--- src/rtl/prime_pkg.sv ---
// Shared types and constants for the prime server.
// Imported by the FIFO and the server top.
package prime_pkg;

  typedef enum logic [2:0] {
    BOOT,
    ISSUE,
    SETTLE,
    WAIT,
    DONE
  } fstate_t;

  localparam int DEF_DEPTH_LOG = 2;

  function automatic int width_of(input int wlog);
    return 1 << wlog;
  endfunction

endpackage

--- src/rtl/prime_fifo.sv ---
// Small synchronous FIFO for buffered primes.
// The owner guarantees no overflow and no underflow.
module prime_fifo
  import prime_pkg::*;
#(
  parameter int W         = 16,
  parameter int DEPTH_LOG = DEF_DEPTH_LOG
) (
  input  logic               clk,
  input  logic               rst,
  input  logic               push,
  input  logic [W-1:0]       wdata,
  input  logic               pop,
  output logic [W-1:0]       head,
  output logic [DEPTH_LOG:0] count
);

  localparam int DEPTH = 1 << DEPTH_LOG;
  localparam logic [DEPTH_LOG:0] FULL = (DEPTH_LOG + 1)'(DEPTH);

  logic [W-1:0]         mem [DEPTH];
  logic [DEPTH_LOG-1:0] wr_ptr;
  logic [DEPTH_LOG-1:0] rd_ptr;

  assign head = mem[rd_ptr];

  always_ff @(posedge clk) begin
    if (push) mem[wr_ptr] <= wdata;
  end

  always_ff @(posedge clk) begin
    if (rst) begin
      wr_ptr <= '0;
      rd_ptr <= '0;
      count  <= '0;
    end else begin
      if (push) wr_ptr <= wr_ptr + 1'b1;
      if (pop)  rd_ptr <= rd_ptr + 1'b1;
      unique case ({push, pop})
        2'b10:   count <= count + 1'b1;
        2'b01:   count <= count - 1'b1;
        default: count <= count;
      endcase
    end
  end

  a_no_overflow: assert property (
    @(posedge clk) disable iff (rst)
    !(push && !pop && count == FULL));

  a_no_underflow: assert property (
    @(posedge clk) disable iff (rst)
    !(pop && count == '0));

endmodule

--- src/rtl/prime_server.sv ---
// Drives primogen to pre-fill a FIFO and shares
// buffered primes among consumers round-robin.
module prime_server
  import prime_pkg::*;
#(
  parameter int WIDTH_LOG = 4,
  parameter int DEPTH_LOG = DEF_DEPTH_LOG,
  parameter int NREQ      = 2,
  localparam int W        = width_of(WIDTH_LOG)
) (
  input  logic               clk,
  input  logic               rst,
  output logic               pg_go,
  input  logic               pg_ready,
  input  logic               pg_error,
  input  logic [W-1:0]       pg_res,
  input  logic [NREQ-1:0]    req,
  output logic [NREQ-1:0]    gnt,
  output logic [W-1:0]       data,
  output logic [DEPTH_LOG:0] level,
  output logic               exhausted
);

  localparam int DEPTH = 1 << DEPTH_LOG;
  localparam int PW    = $clog2(NREQ);
  localparam logic [DEPTH_LOG:0] FULL = (DEPTH_LOG + 1)'(DEPTH);

  fstate_t         fstate;
  logic [PW-1:0]   rr_ptr;
  logic [PW-1:0]   win;
  logic [NREQ-1:0] elig;
  logic [W-1:0]    head;
  logic            push;
  logic            pop;

  // First eligible index at or after p, wrapping.
  function automatic logic [PW-1:0] rr_pick(
    input logic [NREQ-1:0] e,
    input logic [PW-1:0]   p
  );
    logic found;
    int   idx;
    rr_pick = p;
    found   = 1'b0;
    for (int k = 0; k < NREQ; k++) begin
      idx = (int'(p) + k) % NREQ;
      if (!found && e[PW'(idx)]) begin
        rr_pick = PW'(idx);
        found   = 1'b1;
      end
    end
  endfunction

  assign elig = req & ~gnt;
  assign pop  = (level != '0) && (elig != '0);
  assign win  = rr_pick(elig, rr_ptr);
  assign push = (fstate == WAIT) && pg_ready && !pg_error;

  prime_fifo #(
    .W         (W),
    .DEPTH_LOG (DEPTH_LOG)
  ) u_fifo (
    .clk   (clk),
    .rst   (rst),
    .push  (push),
    .wdata (pg_res),
    .pop   (pop),
    .head  (head),
    .count (level)
  );

  always_ff @(posedge clk) begin
    if (rst) begin
      fstate <= BOOT;
      pg_go  <= 1'b0;
    end else begin
      pg_go <= 1'b0;
      unique case (fstate)
        BOOT: begin
          if (pg_ready && !pg_error) fstate <= ISSUE;
        end
        ISSUE: begin
          if (level < FULL) begin
            pg_go  <= 1'b1;
            fstate <= SETTLE;
          end
        end
        SETTLE: begin
          fstate <= WAIT;
        end
        WAIT: begin
          if (pg_ready) fstate <= pg_error ? DONE : ISSUE;
        end
        DONE: begin
          fstate <= DONE;
        end
        default: begin
          fstate <= BOOT;
        end
      endcase
    end
  end

  always_ff @(posedge clk) begin
    if (rst) begin
      gnt       <= '0;
      data      <= '0;
      rr_ptr    <= '0;
      exhausted <= 1'b0;
    end else begin
      exhausted <= (fstate == DONE) && (level == '0);
      if (pop) begin
        gnt    <= NREQ'(1) << win;
        data   <= head;
        rr_ptr <= (win == PW'(NREQ - 1)) ? '0 : win + 1'b1;
      end else begin
        gnt <= '0;
      end
    end
  end

endmodule

--- config.mk ---
export PLATFORM = asap7
export DESIGN_NAME = prime_server
export DESIGN_NICKNAME = d
export VERILOG_FILES = /design/src/rtl/prime_pkg.sv /design/src/rtl/prime_fifo.sv /design/src/rtl/prime_server.sv
export SDC_FILE = /design/constraint.sdc
export NUM_CORES = 1
export LEC_CHECK = 0
export ABC_AREA = 1
export BUFFER_PORTS_ARGS = -buffer_cell BUFx2_ASAP7_75t_R
export CELL_PAD_IN_SITES_DETAIL_PLACEMENT = 0
export CELL_PAD_IN_SITES_GLOBAL_PLACEMENT = 2
export CORE_MARGIN = 1.5
export CORE_UTILIZATION = 44
export CORNER = BC
export CTS_BUF_LIST = BUFx8_ASAP7_75t_R
export DETAILED_ROUTE_END_ITERATION = 12
export PLACE_DENSITY_LB_ADDON = 0.1
export SLEW_MARGIN = 10
export SYNTH_ARGS = -nofsm -noshare
export SYNTH_HDL_FRONTEND = slang
export SYNTH_SLANG_ARGS = --single-unit
--- constraint.sdc ---
# times in ps, capacitances in fF
create_clock -name clk -period 460 [get_ports clk]
set_input_delay 46 -clock clk [delete_from_list [all_inputs] [get_ports clk]]
set_output_delay 46 -clock clk [all_outputs]
set_load 0.5 [all_outputs]
--- asap7_excerpts/config.mk ---
# From asap7/config.mk (excerpt)
# A value set with ?= is a default, which the design's own settings replace.
export DONT_USE_CELLS          = *x1p*_ASAP7* *xp*_ASAP7*
export DONT_USE_CELLS          += SDF* ICG*
export MIN_ROUTING_LAYER       ?= M2
export MIN_CLK_ROUTING_LAYER   ?= M4
export MAX_ROUTING_LAYER       ?= M7
--- asap7_excerpts/tech.lef ---
# From asap7/lef/asap7_tech_1x_201209.lef (excerpt)
LAYER M1
  TYPE ROUTING ;
  DIRECTION VERTICAL ;
  PITCH 0.036 ;
  WIDTH 0.018 ;
END M1
LAYER M2
  TYPE ROUTING ;
  DIRECTION HORIZONTAL ;
  WIDTH 0.018 ;
  PITCH 0.045 0.036 ;
END M2
LAYER M3
  TYPE ROUTING ;
  DIRECTION VERTICAL ;
  PITCH 0.036 ;
  WIDTH 0.018 ;
END M3
LAYER M4
  TYPE ROUTING ;
  DIRECTION HORIZONTAL ;
  PITCH 0.048 ;
  WIDTH 0.024 ;
END M4
LAYER M5
  TYPE ROUTING ;
  DIRECTION VERTICAL ;
  PITCH 0.048 ;
  WIDTH 0.024 ;
END M5
LAYER M6
  TYPE ROUTING ;
  DIRECTION HORIZONTAL ;
  PITCH 0.064 ;
  WIDTH 0.032 ;
END M6
LAYER M7
  TYPE ROUTING ;
  DIRECTION VERTICAL ;
  PITCH 0.064 ;
  WIDTH 0.032 ;
  TYPE ROUTING ;
  DIRECTION VERTICAL ;
END M7
# From asap7/lef/asap7sc7p5t_28_R_1x_220121a.lef (excerpt)
SITE asap7sc7p5t
  CLASS CORE ;
  SIZE 0.054 BY 0.270 ;
END asap7sc7p5t
--- asap7_excerpts/setRC.tcl ---
# From asap7/setRC.tcl (excerpt)
# Resistance in kohm and capacitance in fF, per um of wire. Final timing uses extracted values instead.
set_layer_rc -layer M2 -resistance 4.62311E-02 -capacitance 1.84542E-01
set_layer_rc -layer M3 -resistance 3.63251E-02 -capacitance 1.53955E-01
set_layer_rc -layer M4 -resistance 2.03083E-02 -capacitance 1.89434E-01
set_layer_rc -layer M5 -resistance 1.93005E-02 -capacitance 1.71593E-01
set_layer_rc -layer M6 -resistance 1.18619E-02 -capacitance 1.76146E-01
set_layer_rc -layer M7 -resistance 1.25311E-02 -capacitance 1.47030E-01
set_wire_rc -signal -resistance 3.23151E-02 -capacitance 1.73323E-01
set_wire_rc -clock -resistance 5.13971E-02 -capacitance 1.44549E-01
--- asap7_excerpts/cells.lib ---
/* Excerpt of the cell library that the flow read, with its values unchanged. It holds, for a
   selection of cell families, the type with the most instances after synthesis of run 1. Some cells
   of the worst setup path after layout of run 1 are included. Some of that path's arcs have their
   delay table, with only the index points near the path's slews and loads. Of an arc's conditions,
   only those that set its delay on the path are kept. All files have the units and conditions of
   the first. Everything else is left out. */
/* asap7/lib/NLDM/asap7sc7p5t_AO_RVT_FF_nldm_211120.lib.gz */
library (asap7sc7p5t_AO_RVT_FF_nldm_211120) {
  delay_model : table_lookup;
  capacitive_load_unit (1,ff);
  leakage_power_unit : "1pW";
  time_unit : "1ps";
  voltage_unit : "1V";
  nom_temperature : 0;
  nom_voltage : 0.77;
  operating_conditions (PVT_0P77V_0C) {
    process : 1;
    temperature : 0;
    voltage : 0.77;
  }
  cell (AO21x1_ASAP7_75t_R) {
    area : 0.08748;
    leakage_power () {
      value : 82.0151;
    }
    pin (Y) {
      direction : output;
      function : "(A1 * A2) + (B)";
    }
    pin (A1) {
      direction : input;
      capacitance : 0.620008;
    }
    pin (A2) {
      direction : input;
      capacitance : 0.634173;
    }
    pin (B) {
      direction : input;
      capacitance : 0.634463;
    }
  }
}
/* asap7/lib/NLDM/asap7sc7p5t_OA_RVT_FF_nldm_211120.lib.gz */
library (asap7sc7p5t_OA_RVT_FF_nldm_211120) {
  lu_table_template (delay_template_7x7_x1) {
    variable_1 : input_net_transition;
    variable_2 : total_output_net_capacitance;
  }
  cell (OA21x2_ASAP7_75t_R) {
    area : 0.10206;
    leakage_power () {
      value : 118.393;
    }
    pin (Y) {
      direction : output;
      function : "(A1 * B) + (A2 * B)";
      timing () {
        related_pin : "B";
        timing_sense : positive_unate;
        timing_type : combinational;
        when : "(A1 * !A2)";
        cell_rise (delay_template_7x7_x1) {
          index_1 ("10, 20, 40");
          index_2 ("1.44, 2.88, 5.76");
          values ( \
            "17.1387, 19.688, 24.067", \
            "18.9316, 21.4773, 25.8598", \
            "21.713, 24.3251, 28.7729" \
          );
        }
      }
    }
    pin (A1) {
      direction : input;
      capacitance : 0.618357;
    }
    pin (A2) {
      direction : input;
      capacitance : 0.64849;
    }
    pin (B) {
      direction : input;
      capacitance : 0.636321;
    }
  }
}
/* asap7/lib/NLDM/asap7sc7p5t_SIMPLE_RVT_FF_nldm_211120.lib.gz */
library (asap7sc7p5t_SIMPLE_RVT_FF_nldm_250407) {
  lu_table_template (delay_template_7x7) {
    variable_1 : input_net_transition;
    variable_2 : total_output_net_capacitance;
  }
  cell (NAND2x1_ASAP7_75t_R) {
    area : 0.08748;
    cell_leakage_power : 73.0228;
    leakage_power () {
      value : 73.0228;
    }
    pin (Y) {
      direction : output;
      function : "(!A) + (!B)";
      timing () {
        related_pin : "B";
        timing_sense : negative_unate;
        timing_type : combinational;
        cell_rise (delay_template_7x7) {
          index_1 ("160, 320");
          index_2 ("0.72, 1.44");
          values ( \
            "25.8527, 32.0535", \
            "38.1517, 46.3585" \
          );
        }
      }
    }
    pin (A) {
      direction : input;
      capacitance : 1.07898;
    }
    pin (B) {
      direction : input;
      capacitance : 1.08055;
    }
  }
  cell (NOR2x2_ASAP7_75t_R) {
    area : 0.1458;
    pin (Y) {
      direction : output;
      function : "(!A * !B)";
      timing () {
        related_pin : "B";
        timing_sense : negative_unate;
        timing_type : combinational;
        cell_rise (delay_template_7x7) {
          index_1 ("20, 40, 80");
          index_2 ("2.88, 5.76, 11.52");
          values ( \
            "12.0381, 16.54, 24.08", \
            "15.2468, 21.14, 30.3126", \
            "19.5049, 27.2185, 39.2934" \
          );
        }
      }
    }
    pin (A) {
      direction : input;
      capacitance : 2.10831;
    }
    pin (B) {
      direction : input;
      capacitance : 2.22658;
    }
  }
  cell (OR4x1_ASAP7_75t_R) {
    area : 0.10206;
    pin (Y) {
      direction : output;
      function : "(A) + (B) + (C) + (D)";
      timing () {
        related_pin : "A";
        timing_sense : positive_unate;
        timing_type : combinational;
        cell_fall (delay_template_7x7) {
          index_1 ("10, 20");
          index_2 ("11.52, 23.04, 46.08");
          values ( \
            "52.3677, 79.3021, 132.608", \
            "55.0602, 81.9959, 135.314" \
          );
        }
      }
    }
    pin (A) {
      direction : input;
      capacitance : 0.65693;
    }
    pin (B) {
      direction : input;
      capacitance : 0.613645;
    }
    pin (C) {
      direction : input;
      capacitance : 0.612334;
    }
    pin (D) {
      direction : input;
      capacitance : 0.630443;
    }
  }
}
/* asap7/lib/NLDM/asap7sc7p5t_SEQ_RVT_FF_nldm_220123.lib */
library (asap7sc7p5t_SEQ_RVT_FF_nldm_220123) {
  lu_table_template (delay_template_7x7) {
    variable_1 : input_net_transition;
    variable_2 : total_output_net_capacitance;
  }
  cell (DFFHQNx1_ASAP7_75t_R) {
    area : 0.2916;
    leakage_power () {
      value : 150.698;
    }
    pin (QN) {
      direction : output;
      function : "IQN";
      timing () {
        related_pin : "CLK";
        timing_sense : non_unate;
        timing_type : rising_edge;
        cell_fall (delay_template_7x7) {
          index_1 ("10, 20, 40");
          index_2 ("2.88, 5.76");
          values ( \
            "43.095, 51.954", \
            "45.8049, 54.6668", \
            "49.7248, 58.5865" \
          );
        }
      }
    }
    pin (CLK) {
      direction : input;
      capacitance : 0.52201;
    }
    pin (D) {
      direction : input;
      capacitance : 0.62135;
    }
    ff (IQN,IQNN) {
      clocked_on : "CLK";
      next_state : "!D";
    }
  }
}
Use of the excerpt's cells after synthesis of run 1.
Cells by type: DFFHQNx1 (number 95, total area 27.702 um^2); OA21x2 (number 88, total area 8.981 um^2); NAND2x1 (number 81, total area 7.086 um^2); AO21x1 (number 68, total area 5.949 um^2); NOR2x2 (number 2, total area 0.292 um^2); OR4x1 (number 1, total area 0.102 um^2); other types (21) (number 132, total area 11.737 um^2); total (number 467, total area 61.848 um^2).

Cell delays on the worst setup path of the routed design of run 1. With extracted wires. A load is pins plus wire; the timer also models wire resistance, so a delay can differ from the table's value at that load.

Path type: reg-to-reg. Launch clock arrival: 40.9 ps.

Arc by arc: DFFHQNx1 (timing arc CLK->QN, edges rise->fall, input wire delay 0.0 ps, slew at the input 12.7 ps, fanout 4, output load 4.79 fF, arc delay 49.6 ps); NOR2x2 (timing arc B->Y, edges fall->rise, input wire delay 0.2 ps, slew at the input 35.4 ps, fanout 3, output load 4.38 fF, arc delay 17.3 ps); NAND2x2 (timing arc B->Y, edges rise->fall, input wire delay 0.3 ps, slew at the input 23.4 ps, fanout 6, output load 4.76 fF, arc delay 13.0 ps); OR4x1 (timing arc A->Y, edges fall->fall, input wire delay 0.3 ps, slew at the input 19.6 ps, fanout 33, output load 33.10 fF, arc delay 100.4 ps); NAND2x1 (timing arc B->Y, edges fall->rise, input wire delay 9.1 ps, slew at the input 182.9 ps, fanout 1, output load 0.78 fF, arc delay 28.1 ps); OA21x2 (timing arc B->Y, edges rise->rise, input wire delay 0.1 ps, slew at the input 30.8 ps, fanout 1, output load 0.66 fF, arc delay 19.0 ps).

Arrival: 278.4 ps. Data required time: 493.2 ps. Path slack: 214.8 ps.

==> impl_metrics.yaml, run 1 <==
worst_setup_path:
  crit_path_end_kind: "flop"
  critical_path_class: "reg -> reg"
  timing.rr.end: "u_fifo.mem[3][10]$_DFFE_PP_"
  crit_family: "simple AND/OR/NAND/NOR gates"
  ff2ff_setup_slack_ps: 215
  r2r_cells: 5
  max_stage_delay_ps: 100
  path_cells: "NOR2x2 -> NAND2x2 -> OR4x1 -> NAND2x1 -> OA21x2"
  path_buf_inv: 0
  start_kind: "flop"
  arrival_ps: 278
  cp_max_fo: 33
  required_ps: 493
  cp_slowest_cell: "OR4x1"
  r2r-start: "fstate[1]$_SDFFE_PP0P_"
cells_and_area:
  diodes: 0
  nFillCells: 745
  nets: 517
  final-seq-area_um2: 27.70
  multi_input_area_um2: 29.39
  area_growth_pct: 7.497
  drive_gt1_frac: 0.3474
timing:
  rsz0062_at_grt: "no"
  drv_slew: 0
  tns_ps: 0
  finalHoldViolations: 0
  min_period_ps: 245.2
  finClkSkew_ps: 2.136
  worst_slew_pin_slew_ps: 213.3
  max_freq_mhz: 4078
  finalSetupViolCount: 0
  max_slew_margin: 0.3333
  post-route-period-util: 0.5330
pwr:
  peakVddDrop_mv: 4.887
  powerDensity_mw_per_mm2: 17790
  power_mw: 1.183
  p_leak_nw: 40.46
clock_tree:
  clk_pin_slew_ps: 13
  htreeDepth: 3
  cts_buffers: 9
  insertion_delay_ps: 42
  cts.repair.resized: 0
  cts_buffer_depth: 2
  cts_setup_buffers: 0
  cts_num_sinks: 95
  hold_buffers: 0
  cts_tree: "done"
  root_buffer: "BUFx8"
synthesis:
  ys_top_cells_by_count: "95 x DFFHQNx1, 88 x OA21x2, 81 x NAND2x1, 68 x AO21x1, 33 x INVx1"
  synth_largest_area_cell: "DFFHQNx1"
  synth.cell_area_um2: 61.85
  synth_cell_types: 27
  synth_cells: 467
  ys_async_sr_fraction: 0
  yosysWarnings: 1
  synth-seq-cells: 95
  syn-num-nets: 489
  ys.flop_type: "DFFHQNx1"
  seq_area_frac_synth: 0.4479
  synthTopCellsByArea: "DFFHQNx1 45%, OA21x2 15%, NAND2x1 11%"
  avgSynthCellArea_um2: 0.1324
  synth_most_common_cell: "DFFHQNx1"
  synth_top_area_share: 0.4479
global_routing:
  gr-total-overflow: 0
  grt_pass1_vias: 3519
  grt_max_degree: 34
  grt_first_pass_wirelength_um: 1792
  grt_usage: 0.06298
floorplan:
  io_pins: 45
  initial_core_util: 0.4505
  core_area_um2: 137.3
  fp-row-count: 43
  dieArea_um2: 220.7
  fp.dieH_um: 14.86
  die_w_um: 14.86
detailed_routing:
  viasPerCell: 6.615
  drc: 0
  vias: 3863
  drtIter0Drc: 59
  drtPass1Iterations: 2
  ant_nets: 0
  wirelength_um: 1123
  avgRoutedWirePerCell_um: 1.923
min_path:
  min_path_type: "in -> reg"
  min_to: "u_fifo.mem[0][8]$_DFFE_PP_"
  hold_depth: 2
  hp-start: "pg_res[8]"
placement:
  io_buffers: 44
  place.detailed.hpwl_um: 716.6
  gp_congestion: 0.5111
run_status:
  status: "finished clean"
run:
  maxCapViolCount: 0
-- flip-flops by register name, summed over array words and instances, names as in the netlist --
| signal | flops |
|---|---|
| u_fifo.count | 3 |
| data | 16 |
| pg_go | 1 |
| rr_ptr | 1 |
| gnt | 2 |
| u_fifo.wr_ptr | 2 |
| u_fifo.rd_ptr | 2 |
| fstate | 3 |
| exhausted | 1 |
| u_fifo.mem | 64 |
-- through the flow --
stage	instances	area [µm²]	hold slack (ps)	setup slack (ps)	util
after floorplan	467	61.85	42.88	286.5	-
after global placement	570	64.66	44.00	205.4	0.4710
after detailed placement	570	64.66	43.85	204.0	0.4710
after CTS	584	66.48	21.80	215.9	0.4842
after global routing	584	66.48	21.15	204.5	0.4842
final	584	66.48	22.55	214.8	0.4842
-- worst reg2reg max path, delay by kind of cell (launching register included) --
family           cells  stage delay (ps)
AND/OR/NAND/NOR      4              169
flip-flops           1               50
AO/OA/AOI/OAI        1               19
-- area by class of cell --
cell class | instances | area share
multi-input cells | 306 | 0.4421
flip-flops and latches | 95 | 0.4167
repair buffers | 46 | 0.05088
well taps | 86 | 0.03772
clock buffers | 9 | 0.02368
clock inverters | 5 | 0.003728
inverters | 37 | 0.02522
-- logic make-up (layout without fill, tap and decap cells) --
logic type                Yosys count  count (layout)  synth area share
xor gates and xnor gates            2               2          0.005186
buffers and inverters              66              97           0.07685
and+or+nand+nor                   130             130            0.1935
DFF                                95              95            0.4479
AOI/OAI and AO/OA                 174             174            0.2765
-- cell usage in the layout, fill, tap and decap left out --
cell / Yosys / layout
INVx2: 4 / 6
XOR2x2: 1 / 1
BUFx2: 11 / 44
NOR2x1: 10 / 10
OR2x2: 1 / 1
NOR2x2: 2 / 2
AND3x1: 9 / 9
AOI22x1: 2 / 2
BUFx8: 0 / 9
OAI21x1: 3 / 3
OR3x1: 1 / 1
OR4x2: 3 / 3
AND2x2: 15 / 15
AOI21x1: 12 / 12
NAND2x1: 81 / 81
DFFHQNx1: 95 / 95
OR4x1: 1 / 1
BUFx3: 8 / 2
NAND3x1: 4 / 4
OA21x2: 88 / 88
XNOR2x2: 1 / 1
AO22x1: 1 / 1
INVx1: 33 / 36
AND4x1: 2 / 2
AO21x1: 68 / 68
NAND2x2: 1 / 1
-- layer usage --
metal	wire (µm)	up-vias	global-route usage
M4	59	35	0.01668
M7	0	-	0
M6	0	0	0
M1	-	1595	-
M3	507	124	0.1128
M5	34	0	0.02402
M2	522	2109	0.1552
-- power by group --
part | switching (mW) | leakage (nW) | internal (mW)
Combinational | 0.227 | 25.4 | 0.263
Clock | 0.103 | 1.48 | 0.0915
Sequential | 0.0603 | 13.5 | 0.438
Total | 0.390 | 40.5 | 0.793
-- worst max-delay path by stage --
stage | slack [ps] | cells past startpoint | startpoint | endpoint
6_report | 215 | 5 | fstate[1]$_SDFFE_PP0P_ | u_fifo.mem[3][10]$_DFFE_PP_
2_1_floorplan | 287 | 6 | fstate[1]$_SDFFE_PP0P_ | u_fifo.mem[2][10]$_DFFE_PP_
5_1_grt | 205 | 5 | fstate[1]$_SDFFE_PP0P_ | u_fifo.mem[3][9]$_DFFE_PP_
3_5_place_dp | 204 | 7 | pg_ready | u_fifo.mem[3][10]$_DFFE_PP_
4_1_cts | 216 | 5 | fstate[1]$_SDFFE_PP0P_ | u_fifo.mem[3][10]$_DFFE_PP_
3_3_place_gp | 205 | 7 | pg_ready | u_fifo.mem[3][7]$_DFFE_PP_
Power figures use the tool's default switching activity.
==> inputs of run 2 (changes only) <==
CORE_UTILIZATION = 37   (was 44)
clock period = 217 ps   (was 460 ps; I/O delays follow)
==> run 2 against run 1 <==
Cell area increased by 4.5%. Register-to-register slack worse by 180 ps. Via count is 2.0% higher. Power up 120%. Largest cell class unchanged.
==> impl_metrics.yaml, run 2 (same netlist as run 1, synthesis figures left out) <==
run_status:
  status: "finished clean"
detailed_routing:
  avgRoutedWirePerCell_um: 1.817
  viasPerCell: 6.363
  drtPass1Iterations: 2
  drtIter0Drc: 59
  ant_nets: 0
  drc: 0
  vias: 3939
  wirelength_um: 1125
floorplan:
  fp-row-count: 47
  core_area_um2: 163.8
  dieArea_um2: 253.7
  initial_core_util: 0.3776
  io_pins: 45
  die_w_um: 15.93
  fp.dieH_um: 15.93
worst_setup_path:
  r2r-start: "fstate[1]$_SDFFE_PP0P_"
  required_ps: 252
  r2r_cells: 6
  cp_max_fo: 32
  ff2ff_setup_slack_ps: 33
  timing.rr.end: "u_fifo.mem[1][7]$_DFFE_PP_"
  critical_path_class: "reg -> reg"
  path_cells: "NOR2x2 -> NAND2x2 -> OR4x2 -> BUFx6f -> NAND2x1 -> OA21x2"
  arrival_ps: 219
  crit_path_end_kind: "flop"
  start_kind: "flop"
  max_stage_delay_ps: 50
  cp_slowest_cell: "DFFHQNx1"
min_path:
  min_path_type: "in -> reg"
  min_to: "u_fifo.count[0]$_SDFFE_PP0P_"
  hp-start: "rst"
  hold_depth: 2
global_routing:
  grt_pass1_vias: 3704
  grt_max_degree: 35
  grt_usage: 0.05629
  grt_first_pass_wirelength_um: 1781
  gr-total-overflow: 0
cells_and_area:
  top_regs: "u_fifo.mem: 64 flops, data: 16 flops"
  fin_util: 0.4241
  fin_cells: 619
  regMostFlops: "u_fifo.mem"
  diodes: 0
  design_area_um2: 69.46
  nets: 542
  final_common_cell: "DFFHQNx1"
  area_growth_pct: 12.31
  nFillCells: 813
  drive_gt1_frac: 0.3848
  most-common-layout-cells: "95 x DFFHQNx1, 88 x OA21x2, 81 x NAND2x1"
  largest_reg_flops: 64
pwr:
  powerDensity_mw_per_mm2: 37570
  p_leak_nw: 43.36
  peakVddDrop_mv: 6.550
timing:
  post-route-period-util: 0.8477
  rsz0062_at_grt: "no"
  tns_ps: 0
  finalHoldViolations: 0
  worst_slew_pin_slew_ps: 99.28
  hold_slack_ps: 3.772
  max_slew_margin: 0.6897
  drv_slew: 0
  finClkSkew_ps: 2.259
  max_freq_mhz: 5436
  min_period_ps: 183.9
  finalSetupViolCount: 0
clock_tree:
  cts_tree: "done"
  cts_buffer_depth: 2
  cts_num_sinks: 95
  cts_buffers: 9
  insertion_delay_ps: 42
  htreeDepth: 3
  clk_pin_slew_ps: 14
  root_buffer: "BUFx8"
placement:
  place.detailed.hpwl_um: 729.8
  place_inst: 587
  io_buffers: 44
  gp_congestion: 0.5073
  placedInstanceArea_um2: 65.97
run:
  maxCapViolCount: 0
run 2: how the worst max path moves through the flow:
stage	from	endpoint	slack, ps	depth (start not counted)
2_1_floorplan	fstate[1]$_SDFFE_PP0P_	u_fifo.mem[2][10]$_DFFE_PP_	44	6
3_3_place_gp	fstate[1]$_SDFFE_PP0P_	u_fifo.mem[1][10]$_DFFE_PP_	34	6
3_5_place_dp	fstate[1]$_SDFFE_PP0P_	u_fifo.mem[1][7]$_DFFE_PP_	32	6
4_1_cts	fstate[1]$_SDFFE_PP0P_	u_fifo.mem[1][7]$_DFFE_PP_	36	6
5_1_grt	fstate[1]$_SDFFE_PP0P_	u_fifo.mem[0][10]$_DFFE_PP_	27	6
6_report	fstate[1]$_SDFFE_PP0P_	u_fifo.mem[1][7]$_DFFE_PP_	33	6
run 2: stage by stage:
stage	setup slack (ps)	power [mW]
finish	33.06	2.610
CTS	36.14	2.635
floorplan	43.53	1.980
global placement	33.56	2.155
global route	26.87	2.710
detailed placement	32.14	2.157
run 2: per-layer routing:
| metal | track usage | vias up | wire length (µm) |
|---|---|---|---|
| M1 | - | 1647 | - |
| M2 | 0.1372 | 2130 | 535 |
| M3 | 0.09992 | 130 | 477 |
| M4 | 0.01603 | 32 | 69 |
| M5 | 0.02360 | 0 | 42 |
| M6 | 0 | 0 | 0 |
| M7 | 0 | - | 0 |
run 2: repair_timing:
action / in CTS / in global routing
setup buffers: 0 / 0
hold buffers: 16 / 0
gates resized for setup: 0 / 0
endpoints found under the hold margin: 64 / 0
run 2: power by group:
group          internal [mW]  total, mW  switching, mW
clock                  0.242      0.484          0.242
combinational          0.579       1.10          0.518
sequential             0.928       1.03          0.101
total                   1.75       2.61          0.861
run 2: layout make-up:
| class | instances | area (µm²) | share of cell area |
|---|---|---|---|
| Inverter | 37 | 1.677 | 0.02414 |
| Tap cell | 94 | 2.741 | 0.03946 |
| Timing Repair Buffer | 71 | 5.628 | 0.08102 |
| Clock buffer | 11 | 1.925 | 0.02771 |
| Sequential cell | 95 | 27.70 | 0.3988 |
| Multi-Input combinational cell | 306 | 29.39 | 0.4232 |
| Clock inverter | 5 | 0.3937 | 0.005668 |
run 2: worst max-delay path, delay by kind of cell (launching register included):
kind                   cells  cell delay (ps)
AOI/OAI and AO/OA          1               17
buffers and inverters      1               22
DFF                        1               50
and+or+nand+nor            4               77
